File: config.mk
export PLATFORM = ihp-sg13g2
export DESIGN_NAME = dcpu16_mbus_arb
export DESIGN_NICKNAME = d
export VERILOG_FILES = /design/src/rtl/dcpu16_pkg.sv /design/src/rtl/dcpu16_rr_pick.sv /design/src/rtl/dcpu16_mbus_arb.sv
export SDC_FILE = /design/constraint.sdc
export NUM_CORES = 1
export LEC_CHECK = 0
export BUFFER_PORTS_ARGS = -buffer_cell sg13g2_buf_2
export CORE_ASPECT_RATIO = 1.25
export CORE_MARGIN = 18
export CORE_UTILIZATION = 48
export CTS_BUF_LIST = sg13g2_buf_4
export DETAILED_ROUTE_END_ITERATION = 10
export PLACE_DENSITY = 0.83
export SLEW_MARGIN = 20
export SYNTH_ARGS = -nofsm -noshare
export SYNTH_HDL_FRONTEND = slang
export SYNTH_HIERARCHICAL = 1
export SYNTH_SLANG_ARGS = --single-unit
File: constraint.sdc
create_clock -name clk -period 1.2 [get_ports clk]
set_input_delay 0.18 -clock clk [delete_from_list [all_inputs] [get_ports clk]]
set_output_delay 0.18 -clock clk [all_outputs]
set_load 0.02 [all_outputs]
File: src/rtl/dcpu16_pkg.sv
// Shared types and constants for the DCPU16 memory-bus arbiter.
// Holds the arbiter state encoding, master indices and round-robin helpers.
package dcpu16_pkg;

   typedef enum logic [1:0] {
      IDLE   = 2'd0,
      GNT_F  = 2'd1,
      GNT_AB = 2'd2,
      GNT_W  = 2'd3
   } state_t;

   localparam logic [1:0] M_F  = 2'd0;
   localparam logic [1:0] M_AB = 2'd1;
   localparam logic [1:0] M_W  = 2'd2;

   localparam int TMO_DEFAULT = 15;

   // Next master in the F -> AB -> W -> F ring; an illegal index restarts at F.
   function automatic logic [1:0] rr_next(input logic [1:0] idx);
      logic [1:0] nxt;
      case (idx)
         M_F:     nxt = M_AB;
         M_AB:    nxt = M_W;
         default: nxt = M_F;
      endcase
      return nxt;
   endfunction

   function automatic state_t gnt_state(input logic [1:0] idx);
      state_t st;
      case (idx)
         M_F:     st = GNT_F;
         M_AB:    st = GNT_AB;
         default: st = GNT_W;
      endcase
      return st;
   endfunction

endpackage

File: src/rtl/dcpu16_rr_pick.sv
// Combinational 3-way round-robin picker.
// Searches the ring starting at the master after 'last' and reports the first requester.
module dcpu16_rr_pick
   import dcpu16_pkg::*;
(
   input  logic [2:0] req,
   input  logic [1:0] last,
   output logic [1:0] gnt_idx,
   output logic       any
);

   logic [1:0] w_first;
   logic [1:0] w_second;
   logic [1:0] w_third;

   assign w_first  = rr_next(last);
   assign w_second = rr_next(w_first);
   assign w_third  = rr_next(w_second);

   // Priority search in ring order; 'last' itself is considered last.
   always_comb begin
      gnt_idx = M_F;
      any     = 1'b0;
      if (req[w_first]) begin
         gnt_idx = w_first;
         any     = 1'b1;
      end else if (req[w_second]) begin
         gnt_idx = w_second;
         any     = 1'b1;
      end else if (req[w_third]) begin
         gnt_idx = w_third;
         any     = 1'b1;
      end else begin
         gnt_idx = M_F;
         any     = 1'b0;
      end
   end

endmodule

File: src/rtl/dcpu16_mbus_arb.sv
// Round-robin arbiter sharing one simplified-Wishbone memory port between the
// DCPU16 fetch, operand-load and write-back bus masters, with a bounded-wait timeout.
module dcpu16_mbus_arb
   import dcpu16_pkg::*;
#(
   parameter int AW  = 16,
   parameter int DW  = 16,
   parameter int TMO = TMO_DEFAULT
)
(
   input  logic          clk,
   input  logic          rst,
   input  logic [AW-1:0] f_adr,
   input  logic          f_stb,
   output logic          f_ack,
   output logic          f_err,
   input  logic [AW-1:0] ab_adr,
   input  logic          ab_stb,
   output logic          ab_ack,
   output logic          ab_err,
   input  logic [AW-1:0] w_adr,
   input  logic          w_stb,
   input  logic          w_wre,
   input  logic [DW-1:0] w_dto,
   output logic          w_ack,
   output logic          w_err,
   output logic [DW-1:0] dti,
   output logic [AW-1:0] mem_adr,
   output logic          mem_stb,
   output logic          mem_wre,
   output logic [DW-1:0] mem_dto,
   input  logic [DW-1:0] mem_dti,
   input  logic          mem_ack,
   output logic          busy
);

   // A zero timeout still needs a one-bit counter so the declarations stay legal.
   localparam int TW = (TMO > 0) ? $clog2(TMO + 1) : 1;
   localparam logic [TW-1:0] TMO_LAST = (TMO > 0) ? TW'(TMO - 1) : '0;
   localparam logic [TW-1:0] TMO_SAT  = (TMO > 0) ? TW'(TMO) : '0;

   state_t        r_state;
   logic [1:0]    r_last;
   logic [TW-1:0] r_tmo_cnt;
   logic [AW-1:0] r_mem_adr;
   logic          r_mem_stb;
   logic          r_mem_wre;
   logic [DW-1:0] r_mem_dto;

   logic [2:0]    w_req;
   logic [1:0]    w_pick_idx;
   logic          w_pick_any;
   logic          w_own_stb;
   logic          w_tmo_hit;
   logic          w_done;
   logic [AW-1:0] w_sel_adr;
   logic          w_sel_wre;
   logic [DW-1:0] w_sel_dto;

   assign w_req = {w_stb, ab_stb, f_stb};

   dcpu16_rr_pick u_pick (
      .req     (w_req),
      .last    (r_last),
      .gnt_idx (w_pick_idx),
      .any     (w_pick_any)
   );

   // Request line of whichever master currently owns the port.
   always_comb begin
      case (r_state)
         GNT_F:   w_own_stb = f_stb;
         GNT_AB:  w_own_stb = ab_stb;
         GNT_W:   w_own_stb = w_stb;
         default: w_own_stb = 1'b0;
      endcase
   end

   // Address/data of the master about to be granted; reads always carry zero data.
   always_comb begin
      case (w_pick_idx)
         M_F: begin
            w_sel_adr = f_adr;
            w_sel_wre = 1'b0;
            w_sel_dto = '0;
         end
         M_AB: begin
            w_sel_adr = ab_adr;
            w_sel_wre = 1'b0;
            w_sel_dto = '0;
         end
         default: begin
            w_sel_adr = w_adr;
            w_sel_wre = w_wre;
            w_sel_dto = w_wre ? w_dto : '0;
         end
      endcase
   end

   // An ack arriving in the expiry cycle wins over the timeout.
   assign w_tmo_hit = (TMO > 0) && (r_tmo_cnt == TMO_LAST) && !mem_ack;
   assign w_done    = mem_ack || !w_own_stb || w_tmo_hit;

   assign f_ack  = mem_ack && (r_state == GNT_F)  && f_stb;
   assign ab_ack = mem_ack && (r_state == GNT_AB) && ab_stb;
   assign w_ack  = mem_ack && (r_state == GNT_W)  && w_stb;

   assign f_err  = w_tmo_hit && (r_state == GNT_F)  && f_stb;
   assign ab_err = w_tmo_hit && (r_state == GNT_AB) && ab_stb;
   assign w_err  = w_tmo_hit && (r_state == GNT_W)  && w_stb;

   assign dti     = mem_dti;
   assign mem_adr = r_mem_adr;
   assign mem_stb = r_mem_stb;
   assign mem_wre = r_mem_wre;
   assign mem_dto = r_mem_dto;
   assign busy    = (r_state != IDLE);

   // Arbitration FSM: one transaction per grant, memory outputs frozen while granted.
   always_ff @(posedge clk) begin
      if (rst) begin
         r_state   <= IDLE;
         r_last    <= M_W;
         r_tmo_cnt <= '0;
         r_mem_adr <= '0;
         r_mem_stb <= 1'b0;
         r_mem_wre <= 1'b0;
         r_mem_dto <= '0;
      end else begin
         case (r_state)
            IDLE: begin
               r_tmo_cnt <= '0;
               if (w_pick_any) begin
                  r_state   <= gnt_state(w_pick_idx);
                  r_last    <= w_pick_idx;
                  r_mem_adr <= w_sel_adr;
                  r_mem_wre <= w_sel_wre;
                  r_mem_dto <= w_sel_dto;
                  r_mem_stb <= 1'b1;
               end else begin
                  r_state   <= IDLE;
                  r_mem_stb <= 1'b0;
               end
            end
            GNT_F, GNT_AB, GNT_W: begin
               if (w_done) begin
                  r_state   <= IDLE;
                  r_mem_stb <= 1'b0;
                  r_mem_wre <= 1'b0;
                  r_tmo_cnt <= '0;
               end else if (r_tmo_cnt != TMO_SAT) begin
                  r_tmo_cnt <= r_tmo_cnt + TW'(1);
               end else begin
                  r_tmo_cnt <= r_tmo_cnt;
               end
            end
            default: begin
               r_state   <= IDLE;
               r_mem_stb <= 1'b0;
               r_mem_wre <= 1'b0;
               r_tmo_cnt <= '0;
            end
         endcase
      end
   end

endmodule

==> metrics.cfg, run 1 <==
[worst_setup_path]
ff2ff_setup_slack_ns=0.09
cp-start-kind=flip-flop
crit_buf_inv=1
worstSetupPathType=reg -> out
max_stage_delay_ns=0.20
cp_data_arrival_time_ns=1.00
slowest_stage=dfrbpq_2
crit_fanout=4
critPathTopFamily=simple AND/OR/NAND/NOR gates
path_cells=nand3_1 -> nor2_2 -> nand3_1 -> nor2_2 -> buf_8
cp-end-kind=output pin
cp.required_ns=1.02

[timing]
tightest_slew_ns=0.314
finClkSkew_ns=0.00364
rsz0062_at_grt=yes
slew-limit-headroom=0.875
drv_fanout=0
fin_crit_sh=0.985
final.min_clock_period_ns=1.18
finalSetupViolCount=0
holdWs_ns=0.131
finalMaxSlewViolations=0
hold_violations=0
fmax_mhz=846

[yosys]
synth_cells=274
avgSynthCellArea_um2=16.0
seq_area_frac_synth=0.469
yosysWarnings=4
synth_area_leaders=dfrbpq_1, o21ai_1, nand3_1, mux2_1, a21oi_1
synth_common_cells=dfrbpq_1, o21ai_1, nand3_1, nand2_1, a21oi_1
synth_top_area_frac=0.469
synth_area_um2=4390
ys_ff_latch=42
yosysUniqueCellTypes=31
synth_ff_type=dfrbpq_1
yosysTopAreaCell=dfrbpq_1
yosysMostFrequentCell=dfrbpq_1

[run]
maxCapViolCount=0

[status]
status=completed

[die]
dieHeight_um=143
core_area_um2=8990
initial_core_util=0.488
num_tap_cells=0
die-width_um=122
io_pins=144
rows=28
dieArea_um2=17400

[clock_network]
ctsHoldBuffers=0
clk_latency_ns=0.23
cts_buffers=9
cts.sinks=42
cts_tree=done
clockBufferDepth=2
clk_pin_slew_ns=0.05
cts_root_buf=buf_4
cts-htree-levels=3

[global_route]
grt_max_degree=9
grt.overflow.total=0
antenna_found_initial=0
grtUsageTotal=0.0777
grt_pass1_vias=2259
grt_pass1_wl_um=14800

[placement]
gp_congestion=0.523
place_hpwl_um=8190
port_buffers=111

[finish]
drive_gt1_frac=0.320
diodes=0
area_growth_syn_to_layout_pct=32.7
layout.nets=523
fin_util=0.648

[drt]
num_vias=2289
drt-total-wl_um=9870
first_pass_iters=4
antenna_left=0
drtIter0Drc=211
vias_per_cell=5.20
drc=0
wire_per_inst_um=22.4

[power_and_ir_drop]
vdd_drop_max_mv=6.78
p_total_mw=3.38
leakage_nw=232
power_density_nw_per_um2=580

[worst_hold_path]
hold_path_class=in -> reg

where the power goes:
group / total, mW / switching, mW / internal [mW]
combinational: 0.676 / 0.365 / 0.311
clock: 0.607 / 0.317 / 0.290
sequential: 2.09 / 0.0466 / 2.05
tightest hold or removal path: cells and delay by family:
family | cells | cell delay (ns)
AND/OR/NAND/NOR | 1 | 0.03
buffers and inverters | 1 | 0.06
AO/OA/AOI/OAI | 1 | 0.05
through the flow:
step / cells / setup TNS (ns) / worst slack, ns / cell area [um^2]
2_1_floorplan: 315 / 0 / 0.143 / 4690
3_3_place_gp: 416 / 0 / 0.0384 / 5540
3_5_place_dp: 416 / -0.0255 / -0.0193 / 5540
4_1_cts: 432 / 0 / 0.0139 / 5710
5_1_grt: 440 / -0.202 / -0.0748 / 5830
6_report: 440 / 0 / 0.0184 / 5830
placed cells by master, fill, tap and decap left out, types with 5 or more instances in the layout:
cell type	count
a21oi_1	21
buf_4	10
tiehi	42
nand3_1	37
nand2b_1	18
dfrbpq_1	39
mux2_1	16
inv_1	12
nor2_1	5
buf_8	9
nand2_1	26
buf_2	109
o21ai_1	38
buf_1	26
what timing repair did:
| item | 4_1_cts | 5_1_grt |
|---|---|---|
| endpoints found under the setup margin | 3 | 18 |
| gates resized for setup | 1 | 9 |
| setup buffers | 1 | 8 |
| pin swaps | 1 | 6 |
logic make-up (layout without fill, tap and decap cells):
kind of cell,after synthesis,in the layout,synth area share
buffers and inverters,42,167,0.112
and+or+nand+nor,112,112,0.223
AOI/OAI and AO/OA,60,60,0.124
muxes,17,17,0.0707
other,1,42,0.00165
DFF,42,42,0.469
final timing paths:
path	to	startpoint	depth (start not counted)
worst max-delay path	w_err	r_tmo_cnt[2]	5
worst min register to register	mem_adr[9]	mem_adr[9]	2
worst max register to register	mem_adr[8]	r_last[1]	7
worst min-delay path	mem_dto[2]	w_dto[2]	3
sequential cells by signal, summed over array words and instances (netlist names):
name	cells
mem_stb	1
mem_adr	16
r_tmo_cnt	4
r_state	2
mem_wre	1
mem_dto	16
r_last	2
routing by layer:
metal   wire length (um)  GRT usage  vias to the layer above
Metal5                 0          0                        -
Metal1                 -          -                     1245
Metal4               351    0.00383                        0
Metal2              5680      0.215                      986
Metal3              3850      0.105                       58
layout make-up:
class	count	area, um^2
clock buffers	9	131
multi-input cells	189	1850
tie cells	42	305
fillers	484	3170
repair buffers	145	1400
clock inverters	6	32.7
inverters	7	43.5
flip-flops and latches	42	2060
No activity file was read; power rests on OpenSTA's default activity.
==> run 2, diff against run 1 <==
CAP_MARGIN = 0   (was unset)
CORE_MARGIN = 22   (was 18)
CORE_UTILIZATION = 47   (was 48)
SYNTH_HIERARCHICAL = unset   (was 1)
==> run 2 against run 1 <==
  * Synthesized cell count is 11% higher
  * Final cell count is 6.8% higher
  * Clock-buffer cell count stayed put
  * Cell area is 1.8% lower
  * Synthesized area is 4.6% lower
  * Clock power hardly changed
  * Sequential power hardly changed
  * Global-route usage is 0.12 points lower
==> metrics.cfg, run 2 <==
[worst_setup_path]
reg2reg_depth=6  ; -1
cp-start-kind=flip-flop
cp-end-kind=flip-flop
crit_fanout=8  ; +4
crit_path_frequent_cell=buf_2
path_depth=6  ; +1
cp_data_arrival_time_ns=1.24  ; +0.24 ns
worstSetupPathType=reg -> reg
max_stage_delay_ns=0.21  ; about the same
cp.required_ns=1.31  ; +0.29 ns
path_cells=or2_1 -> or2_2 -> buf_2 -> buf_2 -> nor4_1 -> nor3_1
crit_buf_inv=2  ; +1
slowest_stage=dfrbpq_2
critPathTopFamily=simple AND/OR/NAND/NOR gates

[finish]
drive_gt1_frac=0.302  ; -0.0183
stdcell_count=470  ; +6.8%
area_growth_syn_to_layout_pct=36.6
layout_common_cells=buf_2, nor2_1, inv_1
fin_util=0.667  ; +0.0192
diodes=0  ; unchanged
layout_commonest_cell=buf_2
n_fill_cell=461  ; -4.8%
layout.nets=553  ; +5.7%
stdcell_area_um2=5720  ; -1.8%

[timing]
fin_tns_setup_ns=0  ; unchanged
tightest_slew_ns=0.207  ; -0.106 ns
fmax_mhz=883  ; +4.4%
hold_violations=0  ; unchanged
finClkSkew_ns=0.00565  ; +0.00201 ns
finalSetupViolCount=0  ; unchanged
drv_fanout=0  ; unchanged
fin_crit_sh=0.943  ; -0.0415
finalMaxSlewViolations=0  ; unchanged
final.min_clock_period_ns=1.13  ; -0.0498 ns
slew-limit-headroom=0.917  ; +0.0424

[clock_network]
clk_latency_ns=0.22  ; about the same
cts_root_buf=buf_4
ctsHoldBuffers=0  ; unchanged
clockBufferDepth=2  ; unchanged
cts_tree=done
clk_pin_slew_ns=0.05  ; about the same
cts-htree-levels=3  ; unchanged
cts.sinks=42  ; unchanged
cts_buffers=9  ; unchanged

[drt]
first_pass_iters=4  ; unchanged
drc=0  ; unchanged
vias_per_cell=5.13  ; -1.3%
drt-total-wl_um=10700  ; +8.5%
wire_per_inst_um=22.8  ; +1.6%
drtIter0Drc=144  ; -32%
num_vias=2413  ; +5.4%
antenna_left=0  ; unchanged

[placement]
gp_congestion=0.526  ; +0.61%
port_buffers=111  ; unchanged
dp.cells=452  ; +8.7%
placed_area_um2=5480  ; -0.95%
place_hpwl_um=8970  ; +9.5%

[die]
io_pins=144  ; unchanged
dieHeight_um=150  ; +4.6%
die-width_um=128  ; +5.7%
num_tap_cells=0  ; unchanged
dieArea_um2=19200  ; +11%
core_area_um2=8570  ; -4.7%
initial_core_util=0.488  ; about the same
rows=27  ; -3.6%

[worst_hold_path]
hold_depth=2  ; -1
hold_path_class=in -> reg

[global_route]
grt_pass1_vias=2394  ; +6.0%
antenna_found_initial=0  ; unchanged
grt_max_degree=9  ; unchanged
grt.overflow.total=0  ; unchanged
grt_pass1_wl_um=15900  ; +7.5%
grtUsageTotal=0.0766  ; -0.00118

[yosys]
synth_cells=303  ; +11%
avgSynthCellArea_um2=13.8  ; -14%
yosysWarnings=1  ; -3
synth_top_area_frac=0.492  ; +0.0228
ys_ff_latch=42  ; unchanged
synth_common_cells=nor2_1, dfrbpq_1, inv_1, buf_1
yosysUniqueCellTypes=22  ; -29%
synth_area_leaders=dfrbpq_1, nor2_1, buf_1, inv_1, a22oi_1
yosysMostFrequentCell=nor2_1
synth_ff_type=dfrbpq_1
synth_area_um2=4190  ; -4.6%
seq_area_frac_synth=0.492  ; +0.0228
yosysTopAreaCell=dfrbpq_1

[status]
status=completed

[power_and_ir_drop]
power_density_nw_per_um2=593  ; +2.2%
vdd_drop_max_mv=6.32  ; -6.8%
leakage_nw=207  ; -11%

[run]
maxCapViolCount=0  ; unchanged

-- run 2: worst paths after layout --
kind | from | endpoint | slack (ns)
setup / recovery | r_state[1] | mem_adr[13] | 0.07
hold / removal | rst | r_state[0] | 0.14
setup reg to reg | r_state[1] | mem_adr[13] | 0.07
hold reg to reg | mem_adr[1] | mem_adr[1] | 0.31
-- run 2: stage by stage --
| stage | total power [mW] | worst slack (ns) | hold WS, ns |
|---|---|---|---|
| floorplan | 2.52 | 0.0479 | 0.289 |
| global placement | 2.77 | 0.0521 | 0.295 |
| detailed placement | 2.79 | -0.0320 | 0.296 |
| CTS | 3.40 | 0.0338 | 0.129 |
| global route | 3.54 | -0.00852 | 0.130 |
| finish | 3.39 | 0.0681 | 0.137 |
-- run 2: what timing repair did --
action,in CTS,in global routing
endpoints found under the setup margin,5,16
endpoints found under the hold margin,0,0
gates cloned,0,0
setup buffers,2,1
gates resized for setup,0,10
pin swaps,1,2
-- run 2: cell type report --
class                      instances  area [um^2]  share of cell area
tie                               42          305              0.0533
sequential                        42         2060               0.361
clock buffer                       9          131              0.0228
multi-input combinational        188         1670               0.293
inverter                          38          207              0.0362
timing repair buffer             145         1300               0.228
clock inverter                     6         32.7             0.00571
-- run 2: logic make-up (layout without fill, tap and decap cells) --
group           Yosys count  in the layout  synth area share
simple gates            156            156             0.313
compound gates           32             32            0.0774
flops                    42             42             0.492
buf+inv                  72            198             0.116
other cells               1             42           0.00173
-- run 2: power by group --
| part | total, mW | internal, mW | switching, mW |
|---|---|---|---|
| clock network | 0.607 | 0.291 | 0.317 |
| logic | 0.687 | 0.298 | 0.390 |
| registers | 2.09 | 2.05 | 0.0438 |
-- run 2: per-layer routing --
layer   vias to the layer above  share of wire  wire (um)  track usage
Metal1                     1278              -          -            -
Metal2                     1056           0.60       6440        0.222
Metal3                       79           0.36       3810       0.0975
Metal4                        0          0.043        459      0.00274
Metal5                        -              0          0            0
==> run 3, diff against run 2 <==
RECOVER_POWER = 50   (was unset)
==> run 3 against run 2 <==
  * Via count is 0.91% lower
  * Sequential share of layout area is 0.37 points higher
  * Clock-buffer cell count stayed put
  * Critical path type unchanged
  * Critical endpoint unchanged
  * Largest cell class unchanged
  * Largest power group unchanged
==> metrics.cfg, run 3 (synthesized netlist as in run 2, its figures left out) <==
[timing]
tightest_slew_ns=0.206  ; -0.000648 ns
finalMaxSlewViolations=0  ; unchanged
slew-limit-headroom=0.918  ; about the same
fin_crit_sh=0.947  ; +0.00359
finalSetupViolCount=0  ; unchanged
fmax_mhz=880  ; -0.38%
hold_violations=0  ; unchanged
drv_fanout=0  ; unchanged
finClkSkew_ns=0.00576  ; +0.000115 ns
fin_tns_setup_ns=0  ; unchanged
holdWs_ns=0.138  ; +0.000535 ns
final.min_clock_period_ns=1.14  ; +0.00431 ns
worst_slack_ns=0.0638  ; -0.00431 ns

[global_route]
grt_pass1_wl_um=15900  ; unchanged
grt_max_degree=9  ; unchanged
antenna_found_initial=0  ; unchanged
grt.overflow.total=0  ; unchanged
grt_pass1_vias=2394  ; unchanged
grtUsageTotal=0.0766  ; unchanged

[worst_setup_path]
critical_path.endpoint=mem_adr[13]
cp_data_arrival_time_ns=1.24  ; about the same
reg2reg_depth=6  ; unchanged
crit_path_frequent_cell=buf_2
path_depth=6  ; unchanged
path_cells=or2_1 -> or2_2 -> buf_2 -> buf_2 -> nor4_1 -> nor3_1
slowest_stage=dfrbpq_2
cp.required_ns=1.30  ; about the same
worstSetupPathType=reg -> reg
max_stage_delay_ns=0.21  ; about the same
crit_buf_inv=2  ; unchanged
cp-startpoint=r_state[1]
ff2ff_setup_slack_ns=0.06  ; about the same
timing.rr.end=mem_adr[13]
r2r_start=r_state[1]
cp-end-kind=flip-flop
critPathTopFamily=simple AND/OR/NAND/NOR gates
crit_fanout=8  ; unchanged
cp-start-kind=flip-flop

[clock_network]
cts.sinks=42  ; unchanged
cts-htree-levels=3  ; unchanged
ctsHoldBuffers=0  ; unchanged
cts_buffers=9  ; unchanged
clockBufferDepth=2  ; unchanged
cts_tree=done
clk_pin_slew_ns=0.05  ; about the same
clk_latency_ns=0.22  ; about the same
cts_root_buf=buf_4

[die]
initial_core_util=0.488  ; unchanged
num_tap_cells=0  ; unchanged
dieArea_um2=19200  ; unchanged
dieHeight_um=150  ; unchanged
io_pins=144  ; unchanged
rows=27  ; unchanged
die-width_um=128  ; unchanged
core_area_um2=8570  ; unchanged

[power_and_ir_drop]
power_density_nw_per_um2=595  ; +0.36%
leakage_nw=205  ; -0.92%
vdd_drop_max_mv=6.23  ; -1.4%

[finish]
area_growth_syn_to_layout_pct=35.2
diodes=0  ; unchanged
layout_commonest_cell=buf_2
stdcell_count=470  ; unchanged
multiInputGateArea_um2=1670  ; unchanged
layout.nets=553  ; unchanged
layout_common_cells=buf_2, nor2_1, buf_1
seqCellArea_um2=2060  ; unchanged
drive_gt1_frac=0.234  ; -0.0681
n_fill_cell=479  ; +3.9%

[drt]
vias_per_cell=5.09  ; -0.91%
first_pass_iters=4  ; unchanged
num_vias=2391  ; -0.91%
drt-total-wl_um=10700  ; -0.40%
drc=0  ; unchanged
drtIter0Drc=161  ; +12%
antenna_left=0  ; unchanged
wire_per_inst_um=22.7  ; -0.40%

[placement]
place_hpwl_um=8970  ; unchanged
dpl_worst_slack_ns=-0.0320  ; unchanged
port_buffers=111  ; unchanged
gp_congestion=0.526  ; unchanged
dp.cells=452  ; unchanged

[run]
maxCapViolCount=0  ; unchanged

[worst_hold_path]
hold_path_class=in -> reg

[status]
status=completed

==> run 3: worst register-to-register path, stage delays in order (launching register included) <==
cell,delay [ns]
dfrbpq_2,0.21
or2_1,0.12
or2_2,0.17
buf_2,0.12
buf_2,0.13
nor4_1,0.19
nor3_1,0.08
==> run 3: how the worst min path moves through the flow <==
stage	startpoint	cells past startpoint	endpoint
finish	rst	2	r_state[0]
global route	w_dto[12]	3	mem_dto[12]
CTS	w_dto[2]	3	mem_dto[2]
detailed placement	mem_adr[1]	2	mem_adr[1]
global placement	mem_adr[1]	2	mem_adr[1]
floorplan	r_tmo_cnt[3]	2	r_tmo_cnt[3]
==> run 3: layer usage <==
layer	vias to the layer above	track usage	wire length [um]
Metal4	0	0.00274	500
Metal3	81	0.0975	3800
Metal1	1277	-	-
Metal5	-	0	0
Metal2	1033	0.222	6370
==> run 3: what timing repair did <==
item | 4_1_cts | 5_1_grt
gates resized for setup | 0 | 10
pin swaps | 1 | 2
setup endpoints to repair | 5 | 16
setup buffers | 2 | 1
==> run 3: through the flow <==
step | util | area (um^2) | total power, mW
after detailed placement | 0.640 | 5480 | 2.79
after floorplan | - | 4480 | 2.52
after global routing | 0.660 | 5660 | 3.52
after global placement | 0.640 | 5480 | 2.77
final | 0.660 | 5660 | 3.37
after CTS | 0.661 | 5660 | 3.40
==> run 3: area by class of cell <==
| class | instances | area share |
|---|---|---|
| Inverter | 38 | 0.0365 |
| Tie cell | 42 | 0.0538 |
| Clock buffer | 9 | 0.0231 |
| Clock inverter | 6 | 0.00577 |
| Sequential cell | 42 | 0.365 |
| Timing Repair Buffer | 145 | 0.220 |
| Multi-Input combinational cell | 188 | 0.296 |
==> run 3: report_power, final <==
| group | internal (mW) | switching (mW) |
|---|---|---|
| registers | 2.05 | 0.0424 |
| clock network | 0.291 | 0.315 |
| logic | 0.279 | 0.389 |
| total | 2.62 | 0.746 |
